==> src/rtl/pn_run_sequencer.sv <==
`timescale 1ns/1ps
// Load/step sequencer for the n-bit PN generator: fetches the polynomial, loads seed, strobes steps, captures states.
// Optional free-run prescaler is built when PN_AUTO_RUN_EN is defined.
module pn_run_sequencer #(
    parameter int WIDTH    = 13,
    parameter int SEL_W    = 4,
    parameter int ROM_LAT  = 1,
    parameter int SEED     = 2,
    parameter int CNT_W    = 16,
    parameter int AUTO_DIV = 25_000_000
) (
    input  logic             clk,
    input  logic             rst,
    input  logic [SEL_W-1:0] num,
    input  logic             next_pulse,
    input  logic             auto_mode,
    output logic [SEL_W-1:0] rom_addr,
    input  logic [15:0]      rom_data,
    output logic [WIDTH-1:0] poly,
    output logic [SEL_W-1:0] deg,
    output logic [WIDTH-1:0] seed,
    output logic             lfsr_load,
    output logic             lfsr_step,
    input  logic [WIDTH-1:0] lfsr_q,
    output logic [WIDTH-1:0] disp_val,
    output logic [CNT_W-1:0] step_cnt,
    output logic             period_hit,
    output logic             cfg_err,
    output logic             busy
);

    typedef enum logic [2:0] {
        S_FETCH = 3'd0,
        S_LOAD  = 3'd1,
        S_STEP  = 3'd2,
        S_CAPT  = 3'd3,
        S_READY = 3'd4
    } state_t;

    localparam logic [SEL_W-1:0] MAX_DEG    = SEL_W'(WIDTH);
    localparam logic [1:0]       FETCH_LAST = 2'(ROM_LAT - 1);

    state_t           state;
    state_t           state_next;
    logic [1:0]       fetch_cnt;
    logic             num_new;
    logic             num_ok;
    logic             step_req;
    logic [WIDTH-1:0] seed_mask;
    logic [WIDTH-1:0] seed_calc;
    logic             unused_in;

    assign num_new   = (num != deg);
    assign num_ok    = (num >= SEL_W'(2)) && (num <= MAX_DEG);
    assign unused_in = ^{rom_data, auto_mode};

    always_comb begin
        seed_mask = '0;
        for (int i = 0; i < WIDTH; i++) begin
            seed_mask[i] = (i < int'(deg));
        end
        seed_calc = WIDTH'(SEED) & seed_mask;
        if (seed_calc == '0) begin
            seed_calc = WIDTH'(1);
        end
    end

`ifdef PN_AUTO_RUN_EN
    localparam int PRE_W = (AUTO_DIV > 2) ? $clog2(AUTO_DIV) : 1;

    logic [PRE_W-1:0] pre_cnt;
    logic             pre_tick;

    assign pre_tick = auto_mode && (pre_cnt == PRE_W'(AUTO_DIV - 1));
    assign step_req = next_pulse | pre_tick;

    // The prescaler restarts whenever a new configuration is fetched.
    always_ff @(posedge clk) begin
        if (rst || !auto_mode || (state_next == S_FETCH && state != S_FETCH)) begin
            pre_cnt <= '0;
        end else if (pre_tick) begin
            pre_cnt <= '0;
        end else begin
            pre_cnt <= pre_cnt + 1'b1;
        end
    end
`else
    logic [31:0] unused_div;

    assign unused_div = AUTO_DIV;
    assign step_req   = next_pulse;
`endif

    always_ff @(posedge clk) begin
        if (rst) begin
            state <= S_FETCH;
        end else begin
            state <= state_next;
        end
    end

    always_comb begin
        state_next = state;
        unique case (state)
            S_FETCH: if (fetch_cnt == FETCH_LAST) state_next = S_LOAD;
            S_LOAD:  state_next = S_CAPT;
            S_STEP:  state_next = S_CAPT;
            S_CAPT:  state_next = (lfsr_q == '0) ? S_LOAD : S_READY;
            S_READY: begin
                if (num_new) begin
                    if (num_ok) state_next = S_FETCH;
                end else if (step_req) begin
                    state_next = S_STEP;
                end
            end
            default: state_next = S_FETCH;
        endcase
    end

    always_ff @(posedge clk) begin
        if (rst) begin
            fetch_cnt <= '0;
            deg       <= MAX_DEG;
            poly      <= '0;
            seed      <= '0;
            disp_val  <= '0;
            step_cnt  <= '0;
            cfg_err   <= 1'b0;
        end else begin
            fetch_cnt <= (state == S_FETCH && state_next == S_FETCH) ? fetch_cnt + 1'b1 : '0;
            unique case (state)
                S_FETCH: begin
                    if (state_next == S_LOAD) begin
                        poly <= rom_data[WIDTH-1:0];
                        seed <= seed_calc;
                    end
                end
                S_LOAD: step_cnt <= '0;
                S_STEP: if (step_cnt != '1) step_cnt <= step_cnt + 1'b1;
                S_CAPT: disp_val <= lfsr_q;
                S_READY: begin
                    if (num_new) begin
                        if (num_ok) begin
                            deg     <= num;
                            cfg_err <= 1'b0;
                        end else begin
                            cfg_err <= 1'b1;
                        end
                    end
                end
                default: ;
            endcase
        end
    end

    // The address leads the FETCH state by one cycle so a registered ROM is already
    // presenting the new entry when FETCH begins.
    always_comb begin
        lfsr_load  = 1'b0;
        lfsr_step  = 1'b0;
        period_hit = 1'b0;
        busy       = 1'b0;
        rom_addr   = deg;
        if (rst) begin
            rom_addr = MAX_DEG;
        end else begin
            busy = (state != S_READY);
            unique case (state)
                S_LOAD:  lfsr_load = 1'b1;
                S_STEP:  lfsr_step = 1'b1;
                S_CAPT:  period_hit = (lfsr_q == seed) && (step_cnt != '0);
                S_READY: if (num_new && num_ok) rom_addr = num;
                default: ;
            endcase
        end
    end

endmodule
==> config.mk <==
export PLATFORM = asap7
export DESIGN_NAME = pn_run_sequencer
export DESIGN_NICKNAME = d
export VERILOG_FILES = /design/src/rtl/pn_run_sequencer.sv
export SDC_FILE = /design/constraint.sdc
export NUM_CORES = 1
export LEC_CHECK = 0
export BUFFER_PORTS_ARGS = -buffer_cell BUFx2_ASAP7_75t_R
export CAP_MARGIN = 30
export CORE_MARGIN = 1.5
export CORE_UTILIZATION = 40
export CORNER = TC
export DETAILED_ROUTE_END_ITERATION = 12
export PLACE_DENSITY = 0.64
export SETUP_SLACK_MARGIN = 50.0
export SLEW_MARGIN = 10
export SYNTH_ARGS = -nofsm -noshare
export SYNTH_HDL_FRONTEND = slang
export SYNTH_SLANG_ARGS = --single-unit
==> constraint.sdc <==
# times in ps, capacitances in fF
create_clock -name clk -period 760 [get_ports clk]
set_clock_uncertainty 20 [all_clocks]
set_input_delay 0 -clock clk [delete_from_list [all_inputs] [get_ports clk]]
set_output_delay 0 -clock clk [all_outputs]
set_load 5 [all_outputs]
==> asap7_excerpts/config.mk <==
# From asap7/config.mk (excerpt)
# The design's config.mk overrides what is set with ?=.
export DONT_USE_CELLS          = *x1p*_ASAP7* *xp*_ASAP7*
export DONT_USE_CELLS          += SDF* ICG*
export MIN_ROUTING_LAYER       ?= M2
export MIN_CLK_ROUTING_LAYER   ?= M4
export MAX_ROUTING_LAYER       ?= M7
==> asap7_excerpts/tech.lef <==
# From asap7/lef/asap7_tech_1x_201209.lef (excerpt)
LAYER M1
  TYPE ROUTING ;
  DIRECTION VERTICAL ;
  PITCH 0.036 ;
  WIDTH 0.018 ;
END M1
LAYER M2
  TYPE ROUTING ;
  DIRECTION HORIZONTAL ;
  WIDTH 0.018 ;
  PITCH 0.045 0.036 ;
END M2
LAYER M3
  TYPE ROUTING ;
  DIRECTION VERTICAL ;
  PITCH 0.036 ;
  WIDTH 0.018 ;
END M3
LAYER M4
  TYPE ROUTING ;
  DIRECTION HORIZONTAL ;
  PITCH 0.048 ;
  WIDTH 0.024 ;
END M4
LAYER M5
  TYPE ROUTING ;
  DIRECTION VERTICAL ;
  PITCH 0.048 ;
  WIDTH 0.024 ;
END M5
LAYER M6
  TYPE ROUTING ;
  DIRECTION HORIZONTAL ;
  PITCH 0.064 ;
  WIDTH 0.032 ;
END M6
LAYER M7
  TYPE ROUTING ;
  DIRECTION VERTICAL ;
  PITCH 0.064 ;
  WIDTH 0.032 ;
  TYPE ROUTING ;
  DIRECTION VERTICAL ;
END M7
# From asap7/lef/asap7sc7p5t_28_R_1x_220121a.lef (excerpt)
SITE asap7sc7p5t
  CLASS CORE ;
  SIZE 0.054 BY 0.270 ;
END asap7sc7p5t
==> asap7_excerpts/setRC.tcl <==
# From asap7/setRC.tcl (excerpt)
# kohm/um and fF/um, for estimates until the routed wires are extracted.
set_layer_rc -layer M2 -resistance 4.62311E-02 -capacitance 1.84542E-01
set_layer_rc -layer M3 -resistance 3.63251E-02 -capacitance 1.53955E-01
set_layer_rc -layer M4 -resistance 2.03083E-02 -capacitance 1.89434E-01
set_layer_rc -layer M5 -resistance 1.93005E-02 -capacitance 1.71593E-01
set_layer_rc -layer M6 -resistance 1.18619E-02 -capacitance 1.76146E-01
set_layer_rc -layer M7 -resistance 1.25311E-02 -capacitance 1.47030E-01
set_wire_rc -signal -resistance 3.23151E-02 -capacitance 1.73323E-01
set_wire_rc -clock -resistance 5.13971E-02 -capacitance 1.44549E-01
==> asap7_excerpts/cells.lib <==
/* An excerpt, not the whole library; the values are those that the flow read. Cells: for some kinds
   of gate, the type with the most total area after synthesis (run 1). It also covers part of the
   worst setup path after synthesis (run 1). Some of that path's arcs have their delay table, with
   only the index points near the path's slews and loads. Where several tables fit an arc's edges,
   the slowest sets its delay; tables that set no delay on this path are left out. Further tables
   are examples, with their first few index points only. All files have the units and conditions of
   the first. Everything else is left out. */
/* asap7/lib/NLDM/asap7sc7p5t_AO_RVT_TT_nldm_211120.lib.gz */
library (asap7sc7p5t_AO_RVT_TT_nldm_211120) {
  delay_model : table_lookup;
  capacitive_load_unit (1,ff);
  leakage_power_unit : "1pW";
  time_unit : "1ps";
  voltage_unit : "1V";
  input_threshold_pct_fall : 50;
  input_threshold_pct_rise : 50;
  nom_temperature : 25;
  nom_voltage : 0.7;
  output_threshold_pct_fall : 50;
  output_threshold_pct_rise : 50;
  slew_lower_threshold_pct_fall : 10;
  slew_lower_threshold_pct_rise : 10;
  slew_upper_threshold_pct_fall : 90;
  slew_upper_threshold_pct_rise : 90;
  operating_conditions (PVT_0P7V_25C) {
    process : 1;
    temperature : 25;
    voltage : 0.7;
  }
  lu_table_template (delay_template_7x7_x1) {
    variable_1 : input_net_transition;
    variable_2 : total_output_net_capacitance;
  }
  cell (AO21x1_ASAP7_75t_R) {
    area : 0.08748;
    pin (Y) {
      direction : output;
      function : "(A1 * A2) + (B)";
      timing () {
        related_pin : "A1";
        timing_sense : positive_unate;
        timing_type : combinational;
        cell_rise (delay_template_7x7_x1) {
          index_1 ("20, 40, 80");
          index_2 ("1.44, 2.88");
          values ( \
            "23.3056, 29.3142", \
            "26.5691, 32.6803", \
            "31.1322, 37.3384" \
          );
        }
      }
    }
    pin (A1) {
      direction : input;
      capacitance : 0.556025;
    }
    pin (A2) {
      direction : input;
      capacitance : 0.57002;
    }
    pin (B) {
      direction : input;
      capacitance : 0.570737;
    }
  }
}
/* asap7/lib/NLDM/asap7sc7p5t_INVBUF_RVT_TT_nldm_220122.lib.gz */
library (asap7sc7p5t_INVBUF_RVT_TT_nldm_211120) {
  lu_table_template (delay_template_7x7_x1) {
    variable_1 : input_net_transition;
    variable_2 : total_output_net_capacitance;
  }
  cell (BUFx2_ASAP7_75t_R) {
    area : 0.0729;
    pin (Y) {
      direction : output;
      function : "A";
      timing () {
        related_pin : "A";
        timing_sense : positive_unate;
        timing_type : combinational;
        cell_rise (delay_template_7x7_x1) {
          index_1 ("10, 20, 40");
          index_2 ("5.76, 11.52");
          values ( \
            "28.3809, 39.8884", \
            "31.5351, 43.0399", \
            "37.1229, 48.6769" \
          );
        }
      }
    }
    pin (A) {
      direction : input;
      capacitance : 0.534279;
    }
  }
}
/* asap7/lib/NLDM/asap7sc7p5t_OA_RVT_TT_nldm_211120.lib.gz */
library (asap7sc7p5t_OA_RVT_TT_nldm_211120) {
  lu_table_template (delay_template_7x7_x1) {
    variable_1 : input_net_transition;
    variable_2 : total_output_net_capacitance;
  }
  power_lut_template (power_template_7x7_x1) {
    variable_1 : input_transition_time;
    variable_2 : total_output_net_capacitance;
  }
  cell (OA211x2_ASAP7_75t_R) {
    area : 0.11664;
    leakage_power () {
      value : 158.446;
    }
    pin (Y) {
      direction : output;
      function : "(A1 * B * C) + (A2 * B * C)";
      internal_power () {
        related_pin : "C";
        when : "(!A1 * A2 * B)";
        rise_power (power_template_7x7_x1) {
          index_1 ("5, 10, 20");
          index_2 ("1.44, 2.88");
          values ( \
            "0.182451, 0.188444", \
            "0.18054, 0.186668", \
            "0.179179, 0.184837" \
          );
        }
      }
    }
    pin (A1) {
      direction : input;
      capacitance : 0.488092;
    }
    pin (A2) {
      direction : input;
      capacitance : 0.516908;
    }
    pin (B) {
      direction : input;
      capacitance : 0.393812;
    }
    pin (C) {
      direction : input;
      capacitance : 0.404454;
    }
  }
  cell (OA21x2_ASAP7_75t_R) {
    area : 0.10206;
    pin (Y) {
      direction : output;
      function : "(A1 * B) + (A2 * B)";
      timing () {
        related_pin : "B";
        timing_sense : positive_unate;
        timing_type : combinational;
        when : "(A1 * !A2)";
        cell_rise (delay_template_7x7_x1) {
          index_1 ("10, 20");
          index_2 ("1.44, 2.88, 5.76");
          values ( \
            "22.9436, 26.6196, 33.0126", \
            "25.2324, 28.9025, 35.2839" \
          );
        }
      }
    }
    pin (A1) {
      direction : input;
      capacitance : 0.554684;
    }
    pin (A2) {
      direction : input;
      capacitance : 0.584891;
    }
    pin (B) {
      direction : input;
      capacitance : 0.572654;
    }
  }
}
/* asap7/lib/NLDM/asap7sc7p5t_SEQ_RVT_TT_nldm_220123.lib */
library (asap7sc7p5t_SEQ_RVT_TT_nldm_220123) {
  lu_table_template (delay_template_7x7) {
    variable_1 : input_net_transition;
    variable_2 : total_output_net_capacitance;
  }
  power_lut_template (passive_power_template_7x1) {
    variable_1 : input_transition_time;
  }
  cell (DFFHQNx1_ASAP7_75t_R) {
    area : 0.2916;
    leakage_power () {
      value : 229.737;
    }
    pin (QN) {
      direction : output;
      function : "IQN";
      timing () {
        related_pin : "CLK";
        timing_sense : non_unate;
        timing_type : rising_edge;
        cell_fall (delay_template_7x7) {
          index_1 ("5, 10");
          index_2 ("1.44, 2.88, 5.76");
          values ( \
            "50.6291, 58.9449, 71.3712", \
            "52.3665, 60.6831, 73.1098" \
          );
        }
      }
    }
    pin (CLK) {
      direction : input;
      capacitance : 0.474736;
      internal_power () {
        when : "(!D * !QN)";
        fall_power (passive_power_template_7x1) {
          index_1 ("5, 10");
          values ( \
            "0.573837, 0.570405" \
          );
        }
      }
    }
    pin (D) {
      direction : input;
      capacitance : 0.558822;
    }
    ff (IQN,IQNN) {
      clocked_on : "CLK";
      next_state : "!D";
    }
  }
}
/* asap7/lib/NLDM/asap7sc7p5t_SIMPLE_RVT_TT_nldm_211120.lib.gz */
library (asap7sc7p5t_SIMPLE_RVT_TT_nldm_211120) {
  lu_table_template (delay_template_7x7_x1) {
    variable_1 : input_net_transition;
    variable_2 : total_output_net_capacitance;
  }
  cell (NAND2x1_ASAP7_75t_R) {
    area : 0.08748;
    leakage_power () {
      value : 91.2355;
    }
    pin (Y) {
      direction : output;
      function : "(!A) + (!B)";
    }
    pin (A) {
      direction : input;
      capacitance : 0.990183;
    }
    pin (B) {
      direction : input;
      capacitance : 0.990331;
    }
  }
  cell (NOR2x1_ASAP7_75t_R) {
    area : 0.08748;
    pin (Y) {
      direction : output;
      function : "(!A * !B)";
      timing () {
        related_pin : "B";
        timing_sense : negative_unate;
        timing_type : combinational;
        cell_rise (delay_template_7x7_x1) {
          index_1 ("10, 20, 40");
          index_2 ("0.72, 1.44, 2.88, 5.76");
          values ( \
            "9.71345, 12.7294, 18.3724, 29.6078", \
            "12.2779, 15.8252, 21.623, 32.8967", \
            "15.6756, 20.4139, 27.8606, 39.4473" \
          );
        }
      }
    }
    pin (A) {
      direction : input;
      capacitance : 1.00136;
    }
    pin (B) {
      direction : input;
      capacitance : 1.01718;
    }
  }
  cell (OR5x1_ASAP7_75t_R) {
    area : 0.11664;
    pin (Y) {
      direction : output;
      function : "(A) + (B) + (C) + (D) + (E)";
      timing () {
        related_pin : "E";
        timing_sense : positive_unate;
        timing_type : combinational;
        cell_fall (delay_template_7x7_x1) {
          index_1 ("40, 80");
          index_2 ("2.88, 5.76, 11.52");
          values ( \
            "63.4548, 75.3126, 95.836", \
            "68.4875, 80.4544, 101.062" \
          );
        }
      }
    }
    pin (A) {
      direction : input;
      capacitance : 0.516661;
    }
    pin (B) {
      direction : input;
      capacitance : 0.469667;
    }
    pin (C) {
      direction : input;
      capacitance : 0.468006;
    }
    pin (D) {
      direction : input;
      capacitance : 0.468636;
    }
    pin (E) {
      direction : input;
      capacitance : 0.505944;
    }
  }
}
# == Word level (Yosys, flattened, before mapping) ==
# Index checks and enable logic that the tools add are counted.
# op_classes
n_addsub,2
magnitude_cmp,3
eq_ne,10
n_mux,20
bitwise,1
reduce_logical,17
# op_table
cell,count
$pmux 16 s2,1
$logic_not 13->1,2
$add 16x1->16 const B,1
$mux 16,1
$ne 16x16->1 const B,1
$reduce_bool 16->1,1
$mux 3,5
$eq 13x13->1,1
$mux 4,3
$pmux 3 s4,1
$mux 1,8
$eq 3x1->1 const B,2
$eq 3x2->1 const B,2
$logic_not 3->1,2
$reduce_and 2->1,3
$ge 4x2->1 const B,1
$le 4x4->1 const B,1
$logic_and 1x1->1,4
$lt 1x4->1 const A,1
$ne 4x4->1,1
$reduce_or 2->1,2
$eq 3x3->1 const B,1
$ne 3x3->1 const B,1
$reduce_and 3->1,1
other kinds (6),6
# word_totals
register_bits,65
input_bits,37
out_inout_bits,68
elab_cells,61

# == Logic depth before layout (Yosys ltp) ==
# Gate-level depths: netlist (run 1).
# depth
word_depth,9
ltp_mapped,7
mapped_depth_nobuf,5

# == Worst setup path before layout (run 1) ==
# No wires, ideal clock.
# synth_timing
kind,reg2reg
startpoint,reg step_cnt[13]
endpoint,reg step_cnt[8]
arrival_time_ps,254.1
setup_slack_ps,466.2
stages_incl_launch_ff,7
period_less_slack_ps,293.8
cell_sequence,DFFHQNx1 OR5x1 NOR2x1 AO21x1 BUFx2 AO32x1 OA21x2
# synth_between
elab_chain_len,3
# synth_lines
item,line_no,text
start: declaration,26,"output logic [CNT_W-1:0] step_cnt,"
start signal: assignment,139,S_STEP: if (step_cnt != '1) step_cnt <= step_cnt + 1'b1;
$ne 16x16->1,139,
$ne 2x2->1 (no source line),-,
$reduce_and 2->1 (no source line),-,
# No other way between the ends.
# A chain may end at the register's enable or synchronous reset.

# == Worst setup path after layout (run 1) ==
# layout_timing
startpoint,reg state[2]
endpoint,out period_hit
# layout_between
elab_chain_len,3
# layout_lines
item,line_no,text
start: declaration,43,state_t state;
start signal: assignment,98,state <= state_next;
$eq 3x2->1,168,unique case (state)
$mux 1,168,
$mux 1,164,if (rst) begin
end: declaration,27,"output logic period_hit,"
# No other way between the ends.

# == The excerpt's cells in the synthesized netlist (run 1) ==
# synth_cells_by_type
lib_cell,count,total_area_um2
DFFHQNx1,54,15.746
OA211x2,29,3.383
NAND2x1,34,2.974
BUFx2,26,1.895
OA21x2,11,1.123
AO21x1,12,1.050
NOR2x1,10,0.875
OR5x1,3,0.350
other types (23),152,12.845
all cells,331,40.241

# == Worst setup path after synthesis (run 1), arc by arc ==
# No wires, ideal clock.
# synth_path_start
kind,reg2reg
launch_clock_arrival_ps,0.0
# synth_arcs
lib_cell,pins,edges,input_slew_ps,fanout,load_cap_fF,arc_delay_ps,out_arrival_ps
DFFHQNx1,CLK -> QN,rise -> fall,0.0,6,3.77,61.0,61.0
OR5x1,E -> Y,fall -> fall,40.6,4,3.09,64.4,125.4
NOR2x1,B -> Y,fall -> rise,33.0,2,1.55,19.3,144.7
AO21x1,A1 -> Y,rise -> rise,24.0,3,1.55,24.4,169.1
BUFx2,A -> Y,rise -> rise,18.2,10,6.60,32.6,201.8
AO32x1,A3 -> Y,rise -> rise,32.6,2,1.14,29.9,231.7
OA21x2,B -> Y,rise -> rise,17.6,1,0.56,22.4,254.1
# synth_path_end
arrival_time_ps,254.1
t_required_ps,720.4
setup_slack_ps,466.2

==> results.md, run 1 <==
- Status: finished clean
- Deepest clock path buffer count: 2
- Syn_area_per_cell: 0.1216 um2
- CP Launch Type: flop
- Vias per std cell: 6.204
- Overflow left after global routing: 0
- LEAKAGE: 52.87 nW
- Setup CP Type: reg -> out
- Iteration-0 DRC Markers: 115
- Area contributors post-synth: DFFHQNx1, OA211x2, NAND2x1, INVx1, BUFx2
- Clock Latency Late Sink: 60 ps
- Critical path capture point type: primary output
- Core ar.: 97.10 um2
- PostCTS Resize Cnt: 0
- M3 wire length: 506 um
- Unique masters post-synth: 31
- Vias in the first global route: 3,528
- Critical Path RT: 740 ps
- Power Density: 4354 nW/um2
- ANT cells: 0
- Die height: 13.03 um
- Routed Antenna Nets: 0
- CTS sink count: 54
- Setup violators final: 0
- Final WL: 1.065 mm
- Largest net degree at the start of global routing: 43
- Fmax: 2.480 GHz
- Syn-to-layout area delta: 42.90%
- Critical path cell sequence: INVx1, OR3x1, OR4x1, AOI211x1, BUFx2
- RSZ-0062 raised after global routing: no
- Setup Buffers After CTS: 0
- Max VDD drop: 0.001523 V
- Synth Warn #: 1
- CTS root buffer: BUFx2
- HPWL after detailed placement: 667.2 um
- Hold violation count in the final report: 0
- M4 wire length: 93 um
- Initial core utilization: 0.4144
- # DRC: 0
- Final core occ: 0.5922
- H-tree Lvls: 2
- Port buffer count: 89
- Seq cells post-synth: 54
- Reg clk slew, reported paths: 51 ps
- Max_slew headroom: 0.2017
- Worst path slowest cell: OR3x1
- Worst slew pin tran: 255.5 ps
- Dpl cell area: 47.08 um2
- Final instance area: 57.50 um2
- Crit path arrival time: 383 ps
- Cell count after synthesis: 331
- GR Util All Layers: 0.07113
- Inserted Clock Buffers: 5
- Max cap viols: 0
- Rows: 36
- Mapped Area: 40.24 um2
- Routed len/inst: 1.740 um
- Pre-antenna DRT Iters: 3
- Commonest non-fill, non-tap cell in the layout: BUFx2
- Final min period: 403.2 ps
- Top cell type's share of synthesized area: 0.3913
- Commonest non-fill, non-tap cells in the layout: BUFx2, INVx1, DFFHQNx1, NAND2x1, OA211x2
- Worst Path Buf+Inv: 2
- CTS tree: built
- Top Ports: 105
- Slowest stage delay, CP: 110 ps
- Die X: 13.03 um
- Total Power Consumption: 0.2504 mW
- Top delay family on crit path: simple AND/OR/NAND/NOR gates
- Die ar.: 169.8 um2
- Final net count: 576
- First-pass GRT wire length: 1.604 mm
- Hold_buf cts: 103
- Routed vias: 3,797
- Global placer's final weighted congestion: 0.5108
- Critical path peak fanout: 29
- Tcrit/Tclk final: 0.5306
- Register area share after synthesis: 0.3913
- Proportion of layout cells with a drive suffix above 1: 0.5259
- Slew Limit Fails: 0
- Hold/Removal Path Class: in -> reg
- Area leader, netlist: DFFHQNx1
- Setup_tns: 0 ps
- M2 WL: 425 um
logic make-up after synthesis:
group,Yosys count,share of synthesized area
xor+xnor,7,0.02790
flops,54,0.3913
compound gates,76,0.2127
simple gates,106,0.2475
other cells,1,0.001087
buf+inv,87,0.1196
per-stage QoR:
stage / hold slack (ps) / worst slack, ps / cells
5_1_grt: 4.474 / 337.2 / 612
4_1_cts: -8.159 / 351.9 / 585
2_1_floorplan: -1.505 / 466.2 / 341
3_3_place_gp: 11.38 / 427.5 / 474
6_report: 6.302 / 356.8 / 612
3_5_place_dp: 11.97 / 426.3 / 474
worst paths after layout:
kind | start | to | slack [ps] | cells past startpoint
setup reg to reg | state[0] | state[0] | 396 | 6
hold / removal | rst | seed[1] | 6 | 6
setup / recovery | state[2] | period_hit | 357 | 5
hold reg to reg | step_cnt[15] | step_cnt[15] | 38 | 1
state kept, by name, indices dropped and copies added (netlist names):
signal and count:
state 3, deg 4, poly 13, seed 2, cfg_err 1, fetch_cnt 2
step_cnt 16, disp_val 13
report_power, final:
group | switching (mW) | leakage [nW] | total (mW) | internal (mW)
registers | 0.00793 | 12.0 | 0.106 | 0.0983
logic | 0.0511 | 39.7 | 0.0953 | 0.0441
clock network | 0.0273 | 1.20 | 0.0489 | 0.0216
total | 0.0863 | 52.9 | 0.250 | 0.164
cell type report:
class | count | area [um2]
clock inverter | 1 | 0.07290
timing repair buffer | 220 | 16.05
fill | 520 | 39.60
inverter | 58 | 2.537
tie | 11 | 0.4811
tap | 72 | 2.100
multi-input combinational | 189 | 19.64
sequential | 54 | 15.75
clock buffer | 7 | 0.8748
worst reg2reg max path, delay by kind of cell (launching register included):
kind | cells | stage delay (ps)
buffers and inverters | 2 | 41
AO/OA/AOI/OAI | 1 | 90
flip-flops | 1 | 81
AND/OR/NAND/NOR | 3 | 128
metal layers:
metal  vias up  GRT usage  part of all wire
M1        1523          -                 -
M2        1996     0.1672              0.40
M3         230     0.1361              0.48
M4          48    0.02120             0.087
M5           0    0.02253             0.037
M6           0          0                 0
M7           -          0                 0
cell usage after synthesis, drive strengths merged:
cell type and instances:
INV 58, AO32 6, XNOR2 2, OR3 15, OR4 9, OAI21 5
NAND2 34, OAI22 1, AO22 1, NOR2 10, OA21 11, AND4 11
TIELO 1, AND3 10, OR5 3, AOI211 2, AND2 7, OA211 29
NAND3 1, NOR3 1, XOR2 5, DFFHQN 54, AO21 13, AND5 5
AOI22 2, AOI21 6, BUF 29
No activity file was read; power rests on OpenSTA's default activity.
==> run 2, diff against run 1 <==
- ABC_AREA: default -> 1
- PLACE_DENSITY: 0.64 -> 0.63
- clock period: 760 -> 375 ps (I/O delays scaled with it)
==> results.md, run 2 <==
- Setup violators final: 0 (unchanged)
- Total Power Consumption: 0.7895 mW (+220%)
- Routed vias: 3,995 (+5.2%)
- Initial core utilization: 0.4153 (+0.0008441)
- Switching pwr: 0.3158 mW (+270%)
- Sequential share of power: 0.327 (-0.097)
- Hold violation count in the final report: 0 (unchanged)
- Syn_area_per_cell: 0.1193 um2 (-1.9%)
- Placed Cells: 554 (+17%)
- Synth Warn #: 1 (unchanged)
- Largest registers: step_cnt: 16 flops, disp_val: 13 flops, poly: 13 flops
- Die height: 13.87 um (+6.4%)
- M2 WL: 469 um (+10%)
- Fillcell total: 619 (+19%)
- Top Ports: 105 (unchanged)
- First-pass GRT wire length: 1.791 mm (+12%)
- Area contributors post-synth: DFFHQNx1, OA21x2, NAND2x1, NOR2x1, AOI21x1
- Final net count: 654 (+14%)
- Iteration-0 DRC Markers: 39 (-66%)
- Die ar.: 192.2 um2 (+13%)
- HPWL after detailed placement: 774.3 um (+16%)
- Mapped Area: 47.23 um2 (+17%)
- ANT cells: 0 (unchanged)
- Commonest non-fill, non-tap cell in the layout: BUFx2
- CTS root buffer: BUFx4
- Vias per std cell: 5.740 (-7.5%)
- Post-synthesis adder-cell area fraction: 0 (unchanged)
- Tcrit/Tclk final: 0.8372
- Seq cells post-synth: 54 (unchanged)
- Syn-to-layout area delta: 39.83%
- Multi-input gate area: 26.38 um2 (+34%)
- Deepest clock path buffer count: 2 (unchanged)
- RSZ-0062 raised after global routing: no
- Largest family of logic cells by synthesized area: simple AND/OR/NAND/NOR gates
- Final min period: 313.9 ps
- Reg area: 15.75 um2 (unchanged)
- # DRC: 0 (unchanged)
- Setup_tns: 0 ps (unchanged)
- Slew Limit Fails: 0 (unchanged)
- XOR/XNOR Fraction of Synth Area: 0.05094 (+0.02304)
- Clock power frac: 0.134 (-0.061)
- Setup CP Type: reg -> out
- CTS sink count: 54 (unchanged)
- H-tree Lvls: 2 (unchanged)
- Compound-cell area share of the yosys netlist: 0.2346 (+0.02196)
- Global placer's final weighted congestion: 0.5168 (+1.2%)
- Simple-gate area share of the yosys netlist: 0.2717 (+0.02423)
- CP Launch Type: flop
- Crit path arrival time: 294 ps (-89 ps)
- Most frequent cell after synthesis: INVx1
- Commonest non-fill, non-tap cells in the layout: BUFx2, INVx1, DFFHQNx1, OA21x2, NAND2x1
- Reg clk slew, reported paths: 31 ps (-20 ps)
- Max reg flops: 16 (unchanged)
- Post-synth top flop: DFFHQNx1
- Core ar.: 113.7 um2 (+17%)
- Die X: 13.87 um (+6.4%)
- Inserted Clock Buffers: 5 (unchanged)
- Routed len/inst: 1.598 um (-8.2%)
- Pre-antenna DRT Iters: 4 (+1)
- Register area share after synthesis: 0.3334 (-0.05787)
- Rows: 39 (+8.3%)
- Port buffer count: 89 (unchanged)
- Largest net degree at the start of global routing: 34 (-21%)
- Fmax: 3.185 GHz
- GR Util All Layers: 0.06938 (-0.001750)
- Top cell type's share of synthesized area: 0.3334 (-0.05787)
- Final Non-Filler Cells: 696 (+14%)
- Clock Latency Late Sink: 61 ps (about the same)
- Critical path peak fanout: 4 (-86%)
- Final instance area: 66.03 um2 (+15%)
- Critical Path RT: 355 ps (-385 ps)
- Cell internal pwr: 0.4737 mW (+190%)
- M4 wire length: 88 um (-5.4%)
- Max VDD drop: 0.006175 V (+310%)
- CTS tree: built
- Status: finished clean
- LEAKAGE: 61.77 nW (+17%)
- Sw frac: 0.4000 (+0.05527)
- FFs w/ async S/R, synth: 0 (unchanged)
- Unique masters post-synth: 29 (-6.5%)
- Overflow left after global routing: 0 (unchanged)
- Synth top cells by count: INVx1, DFFHQNx1, OA21x2
- Cell count after synthesis: 396 (+20%)
- Most flop-heavy register: step_cnt
- Area leader, netlist: DFFHQNx1
- Final WL: 1.112 mm (+4.4%)
- Power Density: 11,960 nW/um2 (+170%)
- Hold/Removal Path Class: in -> reg
- Worst slew pin tran: 118.4 ps (-137.0 ps)
- Dpl cell area: 54.81 um2 (+16%)
- Hold WS: 4.922 ps (-1.380 ps)
- M3 wire length: 510 um (+0.79%)
- Vias in the first global route: 3,869 (+9.7%)
- Max_slew headroom: 0.6299 (+0.4282)
- Proportion of layout cells with a drive suffix above 1: 0.5356 (+0.009673)
- Critical path capture point type: primary output
- Max cap viols: 0 (unchanged)
- Routed Antenna Nets: 0 (unchanged)
- Gate power share: 0.540 (+0.159)
[run 2: final timing paths]
kind / startpoint / end / slack [ps] / cells past startpoint
setup reg to reg: state[1] / poly[11] / 72 / 6
hold / removal: num[3] / state[2] / 5 / 7
hold reg to reg: cfg_err / cfg_err / 42 / 1
setup / recovery: deg[0] / rom_addr[1] / 61 / 7
[run 2: cell families (layout without fill, tap and decap cells)]
kind of cell,Yosys count,count (layout)
xor gates and xnor gates,15,15
and+or+nand+nor,133,133
buffers and inverters,91,303
AOI/OAI and AO/OA,102,102
DFF,54,54
other,1,11
[run 2: area by class of cell]
cell class,count,area share
Clock buffer,7,0.01391
Clock inverter,1,0.004858
Inverter,66,0.04571
Multi-Input combinational cell,250,0.3994
Sequential cell,54,0.2385
Tap cell,78,0.03444
Tie cell,11,0.007286
Timing Repair Buffer,229,0.2559
[run 2: repair_timing]
| action | in CTS | in global routing |
|---|---|---|
| endpoints found under the setup margin | 8 | 6 |
| setup buffers | 6 | 2 |
| pin swaps | 2 | 1 |
| endpoints found under the hold margin | 52 | 12 |
| cloned | 0 | 0 |
| gates resized for setup | 3 | 1 |
| hold buffers | 114 | 12 |
[run 2: layer usage]
| metal | share of wire | global-route usage | vias to the layer above |
|---|---|---|---|
| M7 | 0 | 0 | - |
| M6 | 0 | 0 | 0 |
| M5 | 0.040 | 0.01919 | 0 |
| M4 | 0.079 | 0.02256 | 52 |
| M3 | 0.46 | 0.1341 | 193 |
| M2 | 0.42 | 0.1627 | 2085 |
| M1 | - | - | 1665 |
[run 2: metrics by stage]
step | util | worst slack [ps]
after floorplan | - | 100.6
after detailed placement | 0.4819 | 54.36
after CTS | 0.5713 | 51.55
final | 0.5806 | 61.05
after global routing | 0.5806 | 50.71
after global placement | 0.4819 | 56.35
[run 2: power by group through the flow]
stage / registers, mW / clock network, mW / logic [mW]
after CTS: 0.258 / 0.108 / 0.420
after detailed placement: 0.267 / 0 / 0.363
after floorplan: 0.266 / 0 / 0.298
after global routing: 0.260 / 0.112 / 0.445
final: 0.258 / 0.105 / 0.426
after global placement: 0.267 / 0 / 0.361
[run 2: critical path, cell delays in order (launching register included)]
cell,delay [ps]
DFFHQNx1,66
XOR2x2,41
NAND2x1,12
OAI21x1,22
BUFx3,29
OAI21x1,16
AOI21x1,14
BUFx2,32
==> run 3, diff against run 2 <==
- ABC_AREA: 1 -> 0
- PLACE_DENSITY: 0.63 -> 0.64
- clock period: 375 -> 295 ps (I/O delays scaled with it)
==> results.md, run 3 (synthesis gave the netlist of run 1 again) <==
- Clock Latency Late Sink: 63 ps (+2 ps)
- Iteration-0 DRC Markers: 51 (+31%)
- Die X: 13.03 um (-6.0%)
- Commonest non-fill, non-tap cells in the layout: BUFx2, INVx1, DFFHQNx1, BUFx3, OA211x2
- Setup violators final: 6 (+6)
- Max_slew headroom: 0.6640 (+0.03402)
- Deepest clock path buffer count: 2 (unchanged)
- First-pass GRT wire length: 1.856 mm (+3.6%)
- Slowest stage delay, CP: 65 ps (about the same)
- Max cap viols: 0 (unchanged)
- Hold violation count in the final report: 0 (unchanged)
- Critical path capture point type: primary output
- CP Launch Type: flop
- Routed len/inst: 1.831 um (+15%)
- Final min period: 325.1 ps
- Max reg flops: 16 (unchanged)
- Tcrit/Tclk final: 1.102
- Fmax: 3.076 GHz
- Inserted Clock Buffers: 5 (unchanged)
- ANT cells: 0 (unchanged)
- Max VDD drop: 0.004985 V (-19%)
- M3 wire length: 611 um (+20%)
- HPWL after detailed placement: 701.1 um (-9.5%)
- Failing checks: negative setup slack
- Final WL: 1.243 mm (+12%)
- Setup CP Type: reg -> out
- M4 wire length: 123 um (+40%)
- Crit path arrival time: 305 ps (+11 ps)
- Setup WS post-layout: -30.06 ps (-91.11 ps)
- Final core occ: 0.6923 (+0.1117)
- Power Density: 10,750 nW/um2 (-10%)
- H-tree Lvls: 2 (unchanged)
- Critical path peak fanout: 7 (+3)
- Vias per std cell: 6.258 (+9.0%)
- Status: finished with violations
- Commonest non-fill, non-tap cell in the layout: BUFx2
- CTS sink count: 54 (unchanged)
- Global placer's final weighted congestion: 0.5056 (-2.2%)
- RSZ-0062 raised after global routing: yes
- Proportion of layout cells with a drive suffix above 1: 0.6244 (+0.08878)
- Reg clk slew, reported paths: 54 ps (+23 ps)
- Core ar.: 97.10 um2 (-15%)
- Port buffer count: 89 (unchanged)
- Hold WS: 4.005 ps (-0.9164 ps)
- # DRC: 0 (unchanged)
- Critical Path RT: 275 ps (-80 ps)
- Pre-antenna DRT Iters: 2 (-2)
- Most flop-heavy register: step_cnt
- Overflow left after global routing: 0 (unchanged)
- Final net count: 643 (-1.7%)
- Worst slew pin tran: 107.5 ps (-10.89 ps)
- Die height: 13.03 um (-6.0%)
- Fillcell total: 478 (-23%)
- CTS tree: built
- Hold/Removal Path Class: in -> reg
- Slew Limit Fails: 0 (unchanged)
- GR Util All Layers: 0.08333 (+0.01395)
- Rows: 36 (-7.7%)
- Routed Antenna Nets: 0 (unchanged)
- Largest net degree at the start of global routing: 43 (+26%)
- Largest registers: step_cnt: 16 flops, disp_val: 13 flops, poly: 13 flops
- Vias in the first global route: 3,944 (+1.9%)
- Initial core utilization: 0.4144 (-0.0008441)
- CTS root buffer: BUFx2
- M2 WL: 465 um (-0.85%)
- Worst path slowest cell: DFFHQNx1
- Critical path cell sequence: XOR2x2, AND4x2, OR3x2, NAND2x1, OA211x2, BUFx6f
- LEAKAGE: 71.73 nW (+16%)
- Syn-to-layout area delta: 67.06%
- Top Ports: 105 (unchanged)
- Die ar.: 169.8 um2 (-12%)
- Routed vias: 4,249 (+6.4%)
[run 3: cell types whose count changed in the layout (fill, tap and decap cells not counted), sizes merged, moves of 7 or more]
cell,previous run,this run
BUF,236,292
OA21,52,11
NOR2,41,10
OA211,0,29
AOI21,28,6
NAND2,54,34
OAI21,17,5
AO21,4,14
OR3,6,15
OR4,2,9
[run 3: power breakdown]
group | total (mW) | leakage (nW) | internal, mW | switching (mW)
Sequential | 0.273 | 12.0 | 0.253 | 0.0199
Combinational | 0.315 | 58.4 | 0.158 | 0.157
Clock | 0.135 | 1.34 | 0.0561 | 0.0785
[run 3: stage by stage]
step	setup TNS, ps	power [mW]	instance area [um2]	cells	setup WS, ps
final	-130.7	0.7229	67.23	679	-30.06
after global routing	-202.2	0.7427	67.23	679	-41.17
after CTS	-138.7	0.6937	64.47	656	-31.82
after detailed placement	0	0.4936	49.82	502	8.509
after global placement	0	0.4924	49.82	502	8.346
after floorplan	0	0.4508	41.01	341	8.146
[run 3: cell type report]
class | instances | area [um2] | share of cell area
Timing Repair Buffer | 286 | 23.79 | 0.3539
Tie cell | 11 | 0.4811 | 0.007157
Sequential cell | 54 | 15.75 | 0.2342
Multi-Input combinational cell | 190 | 21.51 | 0.3199
Tap cell | 72 | 2.100 | 0.03123
Inverter | 58 | 2.581 | 0.03839
Clock inverter | 2 | 0.2187 | 0.003253
Clock buffer | 6 | 0.8019 | 0.01193
[run 3: repair_timing]
action | in CTS | in global routing
hold endpoints to repair | 35 | 10
setup buffers | 30 | 5
hold buffers | 110 | 17
pin swaps | 31 | 22
gates resized for setup | 57 | 21
gates cloned | 6 | 1
setup endpoints to repair | 55 | 59
[run 3: final timing paths]
path	cells after the start	from	slack [ps]	end
worst min-delay path	6	rst	4	step_cnt[3]
worst max-delay path	6	deg[3]	-30	rom_addr[1]
worst max register to register	8	state[2]	-0.3	step_cnt[2]
worst min register to register	2	cfg_err	44	cfg_err
[run 3: layer usage]
metal | track usage | part of all wire | vias to the layer above
M7 | 0 | 0 | -
M6 | 0 | 0 | 0
M5 | 0.01861 | 0.035 | 0
M4 | 0.02358 | 0.099 | 56
M3 | 0.1749 | 0.49 | 297
M2 | 0.1855 | 0.37 | 2239
M1 | - | - | 1657
[run 3: worst max-delay path, delay by kind of cell (launching register included)]
kind	cells	cell delay, ps
and+or+nand+nor	3	81
DFF	1	65
xor gates and xnor gates	1	38
AOI/OAI and AO/OA	1	37
buffers and inverters	1	21
